## src/rtl/task2_11_pkg.sv

```systemverilog
// Shared types and defaults for the task2_11 XOR/sequence-detector block.
package task2_11_pkg;

  localparam int CNT_W_DEFAULT = 8;

  typedef enum logic [1:0] {
    IDLE = 2'd0,
    S00  = 2'd1,
    S01  = 2'd2,
    S10  = 2'd3
  } seq_state_e;

endpackage

```

## src/rtl/task2_11_seq_fsm.sv

```systemverilog
// Detects the input pair sequence 00,01,10,11 (repeats allowed) and emits a
// registered one-cycle seq_done pulse after the edge that samples the final 11.
module task2_11_seq_fsm
  import task2_11_pkg::*;
(
  input  logic clk,
  input  logic rst,
  input  logic x,
  input  logic y,
  output logic seq_done
);

  seq_state_e state_q;
  logic       done_q;
  logic [1:0] pair;

  assign pair = {x, y};

  always_ff @(posedge clk) begin
    if (rst) begin
      state_q <= IDLE;
      done_q  <= 1'b0;
    end else begin
      done_q <= 1'b0;
      // 00 restarts the sequence from any state; it is the only way out of IDLE
      if (pair == 2'b00) begin
        state_q <= S00;
      end else begin
        case (state_q)
          S00:     state_q <= (pair == 2'b01) ? S01 : IDLE;
          S01: begin
            if (pair == 2'b10)      state_q <= S10;
            else if (pair == 2'b11) state_q <= IDLE;
          end
          S10: begin
            if (pair != 2'b10) state_q <= IDLE;
            if (pair == 2'b11) done_q  <= 1'b1;
          end
          default: state_q <= IDLE;
        endcase
      end
    end
  end

  assign seq_done = done_q;

endmodule

```

## src/rtl/task2_11.sv

```systemverilog
// Registered XOR of x/y, 00-01-10-11 sequence detector, and optional saturating
// mismatch counter enabled by macro TASK2_11_MISMATCH_CNT_EN (tied to 0 otherwise).
module task2_11
  import task2_11_pkg::*;
#(
  parameter int CNT_W = CNT_W_DEFAULT
) (
  input  logic             clk,
  input  logic             rst,
  input  logic             x,
  input  logic             y,
  output logic             z,
  output logic             seq_done,
  output logic [CNT_W-1:0] mismatch_cnt
);

  logic z_q;

  always_ff @(posedge clk) begin
    if (rst) z_q <= 1'b0;
    else     z_q <= x ^ y;
  end

  assign z = z_q;

  task2_11_seq_fsm u_seq_fsm (
    .clk      (clk),
    .rst      (rst),
    .x        (x),
    .y        (y),
    .seq_done (seq_done)
  );

`ifdef TASK2_11_MISMATCH_CNT_EN
  logic [CNT_W-1:0] cnt_q, cnt_d;

  // Saturate at all-ones rather than wrapping
  always_comb begin
    cnt_d = cnt_q;
    if ((x ^ y) && (cnt_q != {CNT_W{1'b1}})) cnt_d = cnt_q + 1'b1;
  end

  always_ff @(posedge clk) begin
    if (rst) cnt_q <= '0;
    else     cnt_q <= cnt_d;
  end

  assign mismatch_cnt = cnt_q;
`else
  assign mismatch_cnt = '0;
`endif

endmodule

```

## config.mk

```make
export PLATFORM = ihp-sg13g2
export DESIGN_NAME = task2_11
export DESIGN_NICKNAME = d
export VERILOG_FILES = /design/src/rtl/task2_11_pkg.sv /design/src/rtl/task2_11_seq_fsm.sv /design/src/rtl/task2_11.sv
export SDC_FILE = /design/constraint.sdc
export NUM_CORES = 1
export LEC_CHECK = 0
export CORE_AREA = 20 20 83 86
export DETAILED_ROUTE_END_ITERATION = 7
export DIE_AREA = 0 0 103 106
export DONT_BUFFER_PORTS = 1
export PLACE_DENSITY = 0.31
export RECOVER_POWER = 50
export SETUP_SLACK_MARGIN = 0.02
export SYNTH_ARGS = -nofsm -noshare
export SYNTH_HDL_FRONTEND = slang
export SYNTH_HIERARCHICAL = 1
export SYNTH_SLANG_ARGS = --single-unit
```

## constraint.sdc

```tcl
create_clock -name clk -period 0.8 [get_ports clk]
set_input_delay 0 -clock clk [delete_from_list [all_inputs] [get_ports clk]]
set_output_delay 0 -clock clk [all_outputs]
set_load 0.005 [all_outputs]
```

After elaboration in Yosys (flattened, before gate mapping)

Index checks and enable logic that the tools add are counted.

Reductions and logical operators: 5
Eq/ne operators: 11
Muxes and demuxes: 7
Bitwise gates (word level): 2

Operator list:

| kind               | count |
|---|---|
| $eq 2x2->1 const B | 4 |
| $mux 2             | 4 |
| $ne 3x1->1 const B | 2 |
| $pmux 2 s3         | 1 |
| $eq 2x1->1 const B | 2 |
| $ne 4x1->1 const B | 1 |
| $reduce_and 2->1   | 2 |
| $reduce_or 3->1    | 1 |
| $logic_not 2->1    | 1 |
| $mux 1             | 2 |
| $ne 2x1->1 const B | 1 |
| $ne 2x2->1 const B | 1 |
| $reduce_or 2->1    | 1 |
| $not 1->1          | 1 |
| $xor 1x1->1        | 1 |

Output and inout bits: 10
Bits in registers: 4
Bits of input ports: 4
Word-level logic and storage cells: 29

Longest topological paths before layout

Gate-level depths: netlist (run 1).

Word-level depth: 5
Mapped depth: 3
Mapped depth without buffers: 3

Modules after synthesis

Netlist (run 1), hierarchy kept.

Modules (own cells, without submodules):

| module           | sequential area each (um^2) | area each (um^2) | cells each | times used |
|---|---|---|---|---|
| task2_11_seq_fsm | 147.0                       | 250.3            | 15         | 1 |
| task2_11         | 49.0                        | 143.3            | 13         | 1 |

Worst setup path after synthesis (run 1)

Ideal clock, no wire load.

Kind: register to register
From: reg u_seq_fsm.state_q[1]
To: reg u_seq_fsm.state_q[1]
Data arrival time: 373 ps
Period minus slack after synthesis: 498 ps
Slack: 302 ps
Setup time: 124 ps
Stages on the path, launching flop included: 4
Path buffers: 0
Data required time: 676 ps
Cell sequence: dfrbpq_1 nor2_1 a22oi_1 a21oi_1

Word-level cells in the longest chain between the ends: 3
Elaborated cells on any way between the ends: 7
Classes of those cells: eq/ne: 5; mux: 1; reduce/logical: 1

RTL lines:

| item                                                             | RTL line               | RTL |
|---|---|---|
| from (decl)                                                      | task2_11_seq_fsm.sv:13 | `seq_state_e state_q;` |
| from (signal assigned)                                           | task2_11_seq_fsm.sv:30 | `S00: state_q <= (pair == 2'b01) ? S01 : IDLE;` |
| $eq 2x2->1                                                       | task2_11_seq_fsm.sv:29 | `case (state_q)` |
| $ne 3x1->1 (no source line) / $ne 2x1->1 (equally long branches) | n/a                    |  |
| $reduce_and 2->1 (no source line)                                | n/a                    |  |

Parallel ways exist; a longest one is shown, timed or not.
A chain may end at the register's enable or synchronous reset.

Final worst setup path (run 1)

Ends and elaborated chain as after synthesis.

==> results.toml, run 1 <==
[routing]
via_count = 165
drt_iter0_drc = 9
drt_pass1_iterations = 2
vias_per_cell = 4.583
drcViolationCount = 0
drt-wirelength-per-cell_um = 22.50
drt_wl_total_um = 810
ant_nets = 0

[timing]
tightest_slew_ns = 0.1055
relSlewSlack_pct = 95.79
hold_viol = 0
fin_crit_ns = 0.5488
drv_fanout = 0
final.setup.tns_ns = 0
skew_ns = 0.0004824
fin_crit_sh_pct = 68.60
max_freq_ghz = 1.822
setup_violations = 0
final_max_slew_viol_count = 0
rsz0062_at_grt = "false"
timing.hold.ws_ns = 0.01897

[worst_setup_path]
crit_fanout = 5
crit_arrival_ns = 0.56
required_ns = 0.81
reg2reg_depth = 3
worstSetupPathType = "flop to flop"
r2r-end = "u_seq_fsm/state_q[1]$_SDFFE_PP0P_"
cp-start-kind = "flop"
r2r-start = "u_seq_fsm/state_q[1]$_SDFFE_PP0P_"
r2r_setup_slack_ns = 0.25
end_kind = "flop"

[run]
cap_violations = 0

[cts]
hold_buffers = 4
h-tree-depth = 1
cts_sinks = 4
cts_made_buffers = 3
cts_setup_buffers = 0
clock_path_buffers = 2
insertion_delay_ns = 0.14
cts_tree = "built"
clkTransAtPathRegs_ns = 0.03
ctsResizeCount = 0
cts_root_buf = "buf_2"

[pwr]
powerDensity_nw_per_um2 = 882.2
p_leak_nw = 205.9
vdd_drop_max_uv = 1621

[layout]
drive_gt1_share_pct = 8.333
syn_to_final_growth_pct = 25.35
final_cells = 36
nNetsFinal = 42
antenna_cells = 0

[grt]
grt_overflow = 0
grt_pass1_vias = 202
antenna_found_initial = 0
track_usage_pct = 1.300
grt_first_pass_wirelength_um = 1346
grt_start_max_net_pins = 6

[synthesis]
ys_ff_latch = 4
synth_cell_types = 12
yosys_warnings = 4
synthCells = 28
syn_area_um2 = 393.7
syn_avg_cell_area_um2 = 14.06
ys_seq_area_share_pct = 49.77

[hold_path]
min_from = "x"
whs_path_depth = 2
min_to = "u_seq_fsm/state_q[0]$_SDFFE_PP0P_"
hold_path_class = "input pin to flop"

[floorplanning]
core_um2 = 3774
dieArea_um2 = 10920
die_x_um = 103
io_pins = 14
initial_core_util_pct = 10.43
std_cell_rows = 16
die_h_um = 106
n_tap_cell = 0

[place]
placed_cells = 29
port_buffers = 0
place_congestion = 0.4847

[outcome]
outcome = "finished, final reports clean"
==> power by group <==
group / switching [mW] / total (mW) / internal, mW
Combinational: 0.0156 / 0.0320 / 0.0165
Clock: 0.0497 / 0.123 / 0.0731
Sequential: 0.00225 / 0.280 / 0.278
Total: 0.0675 / 0.435 / 0.368
==> per-stage QoR <==
step | area (µm²) | setup slack, ns | power (mW) | utilization (%)
after detailed placement | 401.0 | 0.2548 | 0.2975 | 10.63
after global placement | 401.0 | 0.2618 | 0.2973 | 10.63
after global routing | 493.5 | 0.1767 | 0.4592 | 13.08
after floorplan | 459.0 | 0.3024 | 0.3034 | -
final | 493.5 | 0.2512 | 0.4354 | 13.08
after CTS | 493.5 | 0.2442 | 0.4365 | 13.08
==> critical path: stages (launching register included) <==
cell and delay (ns):
dfrbpq_1 0.20, nor2_1 0.07, a22oi_1 0.07, a21oi_1 0.07
==> routing by layer <==
layer,up-vias,global-route usage [%],wire length (µm)
Metal1,87,-,-
Metal4,0,0,0
Metal5,-,0,0
Metal3,0,2.995,531
Metal2,78,2.023,278
==> state kept, by name, summed over array words and instances (netlist names) <==
signal,count
u_seq_fsm/state_q,2
u_seq_fsm/seq_done,1
z,1
==> kinds of logic (layout without fill, tap and decap cells) <==
family | count (synthesis) | in the layout | share of synthesized area (%)
buf+inv | 8 | 7 | 14.75
flops | 4 | 4 | 49.77
other cells | 3 | 12 | 5.530
compound gates | 2 | 2 | 5.060
simple gates | 10 | 10 | 21.20
xor+xnor | 1 | 1 | 3.687
==> synth_stat cells (all sizes together) <==
cell | number | area share (%)
tielo | 1 | 1.8
nor2b | 2 | 4.6
nand3 | 2 | 4.6
a22oi | 1 | 2.8
nor2 | 4 | 7.4
dfrbpq | 4 | 50
a21oi | 1 | 2.3
tiehi | 2 | 3.7
xnor2 | 1 | 3.7
nor3 | 1 | 2.3
and2 | 1 | 2.3
buf | 8 | 15
==> placed cells by master (no fill, tap or decap), drive strengths merged <==
cell type / count
nor2b: 2
nor2: 4
tielo: 8
tiehi: 4
nand3: 2
dlygate4sd3: 4
a21oi: 1
nor3: 1
buf: 3
dfrbpq: 4
a22oi: 1
xnor2: 1
and2: 1
==> area by class of cell <==
class,instances,area [µm²]
fillers,283,3280
clock buffers,3,27.22
repair buffers,4,65.32
tie cells,12,87.09
multi-input cells,13,117.9
flip-flops and latches,4,196.0
==> worst max path at each step <==
stage                                       from                           endpoint  slack (ns)  cells past startpoint
2_1_floorplan  u_seq_fsm/state_q[1]$_SDFFE_PP0P_  u_seq_fsm/state_q[1]$_SDFFE_PP0P_        0.30                      3
3_3_place_gp   u_seq_fsm/state_q[1]$_SDFFE_PP0P_  u_seq_fsm/state_q[1]$_SDFFE_PP0P_        0.26                      3
3_5_place_dp   u_seq_fsm/state_q[1]$_SDFFE_PP0P_  u_seq_fsm/state_q[1]$_SDFFE_PP0P_        0.25                      3
4_1_cts        u_seq_fsm/state_q[1]$_SDFFE_PP0P_  u_seq_fsm/state_q[1]$_SDFFE_PP0P_        0.24                      3
5_1_grt        u_seq_fsm/state_q[0]$_SDFFE_PP0P_  u_seq_fsm/state_q[1]$_SDFFE_PP0P_        0.18                      3
6_report       u_seq_fsm/state_q[1]$_SDFFE_PP0P_  u_seq_fsm/state_q[1]$_SDFFE_PP0P_        0.25                      3
Note: power is estimated with default switching activity, not from simulation.
==> inputs of run 2 (changes only) <==
--- a/config.mk
+++ b/config.mk
@@ -5,11 +5,12 @@
 export SDC_FILE = /design/constraint.sdc
 export NUM_CORES = 1
 export LEC_CHECK = 0
+export ABC_AREA = 1
 export CORE_AREA = 20 20 83 86
 export DETAILED_ROUTE_END_ITERATION = 7
 export DIE_AREA = 0 0 103 106
 export DONT_BUFFER_PORTS = 1
-export PLACE_DENSITY = 0.31
+export PLACE_DENSITY = 0.32
 export RECOVER_POWER = 50
 export SETUP_SLACK_MARGIN = 0.02
 export SYNTH_ARGS = -nofsm -noshare
==> run 2 against run 1 <==
Count of clock-buffer cells in the layout unchanged. Via count increased by 10%. Non-clock buffer count decreased by 1. Largest cell class unchanged. Clock power about the same. Fmax decreased by 8.7%. Largest power group unchanged. Area after synthesis increased by 16%. Combinational power increased by 13%. Utilization increased by 1.2 points. Global-route usage about the same. Die area unchanged. Critical endpoint unchanged.
==> results.toml, run 2 <==
[worst_setup_path]
crit_arrival_ns = 0.62
cp_slowest_cell = "dlygate4sd3_1"
crit_fanout = 4
critPathMostFrequentCell = "nand2_1"
critPathMaxStageDelay_ns = 0.42
worstSetupPathType = "input pin to flop"
cp-start-kind = "input pin"
end_kind = "flop"
cp_cell_sequence = "dlygate4sd3_1 -> nand2_1 -> nand2_1 -> nor2_2"
crit_buf_inv = 1
required_ns = 0.82
cpLargestDelayFamily = "buffers and inverters"

[layout]
final_cells = 41
antenna_cells = 0
layout_commonest_cell = "tielo"
mostFrequentLayoutCells = "tielo, nand2_2, nor2_2, dfrbpq_1, tiehi"
drive_gt1_share_pct = 31.71
largest_reg_flops = 2
largest_register = "u_seq_fsm/state_q"
nNetsFinal = 47
final_util_pct = 14.23
syn_to_final_growth_pct = 17.93
final_area_um2 = 537.1

[pwr]
swShare_pct = 16.66
netSwitchingPower_mw = 0.07316
fin_total_pwr_mw = 0.4391
vdd_drop_max_uv = 2589
comb_power_share_pct = 8.2
powerDensity_nw_per_um2 = 817.6
p_leak_nw = 202.6
p_int_mw = 0.3657
clkPwrFrac_pct = 28.0
seqPwrFrac_pct = 63.7

[place]
placed_area_um2 = 462.7
place_congestion = 0.4888
port_buffers = 0
placed_cells = 35
place_ws_ns = 0.2944
dpl.hpwl_um = 646

[floorplanning]
die_x_um = 103
initial_core_util_pct = 12.07
die_h_um = 106
dieArea_um2 = 10920
std_cell_rows = 16
n_tap_cell = 0
core_um2 = 3774
io_pins = 14

[timing]
timing.final.ws_setup_ns = 0.1991
final_max_slew_viol_count = 0
timing.hold.ws_ns = 0.006652
hold_viol = 0
drv_fanout = 0
relSlewSlack_pct = 95.75
fin_crit_sh_pct = 75.11
tightest_slew_ns = 0.1065
skew_ns = 0.003575
setup_violations = 0
max_freq_ghz = 1.664
fin_crit_ns = 0.6009
final.setup.tns_ns = 0
rsz0062_at_grt = "false"

[grt]
track_usage_pct = 1.310
grt_pass1_vias = 216
grt_first_pass_wirelength_um = 1310
grt_overflow = 0
antenna_found_initial = 0
grt_start_max_net_pins = 5

[synthesis]
synth.most_common_cell = "buf_1"
synth_top_cell_by_area = "dfrbpq_1"
synth_flop_cell = "dfrbpq_1"
ys_seq_area_share_pct = 43.03
synth.top_cell.area_share_pct = 43.03
ys_ff_latch = 4
syn_area_um2 = 455.4
synth_common_cells = "buf_1, dfrbpq_1, nand2_2, nor2_2, nand2_1"
yosys_warnings = 4
syn_avg_cell_area_um2 = 13.39
netlist_top_cells_area = "dfrbpq_1, buf_1, nand2_2"
synthCells = 34
synth_cell_types = 12

[routing]
drt_wl_total_um = 821
ant_nets = 0
drt_iter0_drc = 3
vias_per_cell = 4.439
drt-wirelength-per-cell_um = 20.02
drcViolationCount = 0
drt_pass1_iterations = 2
via_count = 182

[hold_path]
hold_path_class = "input pin to flop"

[cts]
ctsResizeCount = 0
clkTransAtPathRegs_ns = 0.03
cts_root_buf = "buf_2"
cts_made_buffers = 3
cts_tree = "built"
cts_sinks = 4
h-tree-depth = 1
clock_path_buffers = 2
cts_setup_buffers = 0
insertion_delay_ns = 0.14
hold_buffers = 3

[run]
cap_violations = 0

[outcome]
outcome = "finished, final reports clean"
==> run 2: cell types whose count changed after synthesis, sizes merged <==
cell	before	now
a21oi	1	0
nand2	0	7
nor2b	2	0
nand2b	0	1
nor3	1	2
inv	0	2
xnor2	1	0
a22oi	1	0
nand3	2	1
nor2	4	6
and2	1	0
==> run 2: logic make-up (layout without fill, tap and decap cells) <==
group	count (synthesis)	count (layout)	share of synthesized area (%)
buffers and inverters	10	8	15.94
flip-flops	4	4	43.03
other	3	12	4.781
AND/OR/NAND/NOR	17	17	36.25
==> run 2: per-layer routing <==
layer,share of wire (%),wire [µm],track usage (%)
Metal2,40,332,2.667
Metal3,56,460,2.502
Metal4,3.4,28,0.09195
Metal5,0,0,0
==> run 2: area by class of cell <==
class | count | area [µm²]
Fill cell | 283 | 3237
Sequential cell | 4 | 196.0
Multi-Input combinational cell | 17 | 165.1
Tie cell | 12 | 87.09
Timing Repair Buffer | 3 | 48.99
Clock buffer | 3 | 27.22
Inverter | 2 | 12.70
==> run 2: worst paths after layout <==
kind                                           from                           endpoint  slack [ns]  depth (start not counted)
setup reg to reg  u_seq_fsm/state_q[1]$_SDFFE_PP0P_  u_seq_fsm/state_q[1]$_SDFFE_PP0P_        0.29                          3
hold reg to reg   u_seq_fsm/state_q[0]$_SDFFE_PP0P_      u_seq_fsm/seq_done$_SDFF_PP0_        0.30                          2
hold / removal                                    x  u_seq_fsm/state_q[0]$_SDFFE_PP0P_       0.007                          3
setup / recovery                                  y  u_seq_fsm/state_q[1]$_SDFFE_PP0P_        0.20                          4
==> run 2: power by group through the flow <==
stage          registers (mW)  logic (mW)  clock network [mW]
4_1_cts                 0.280      0.0348               0.134
3_3_place_gp            0.283      0.0215                   0
6_report                0.280      0.0361               0.123
2_1_floorplan           0.282      0.0270                   0
3_5_place_dp            0.283      0.0209                   0
5_1_grt                 0.280      0.0426               0.140
==> run 2: worst min-delay path: cells and delay by family <==
| kind | cells | cell delay [ns] |
|---|---|---|
| buffers and inverters | 1 | 0.02 |
| and+or+nand+nor | 2 | 0.09 |
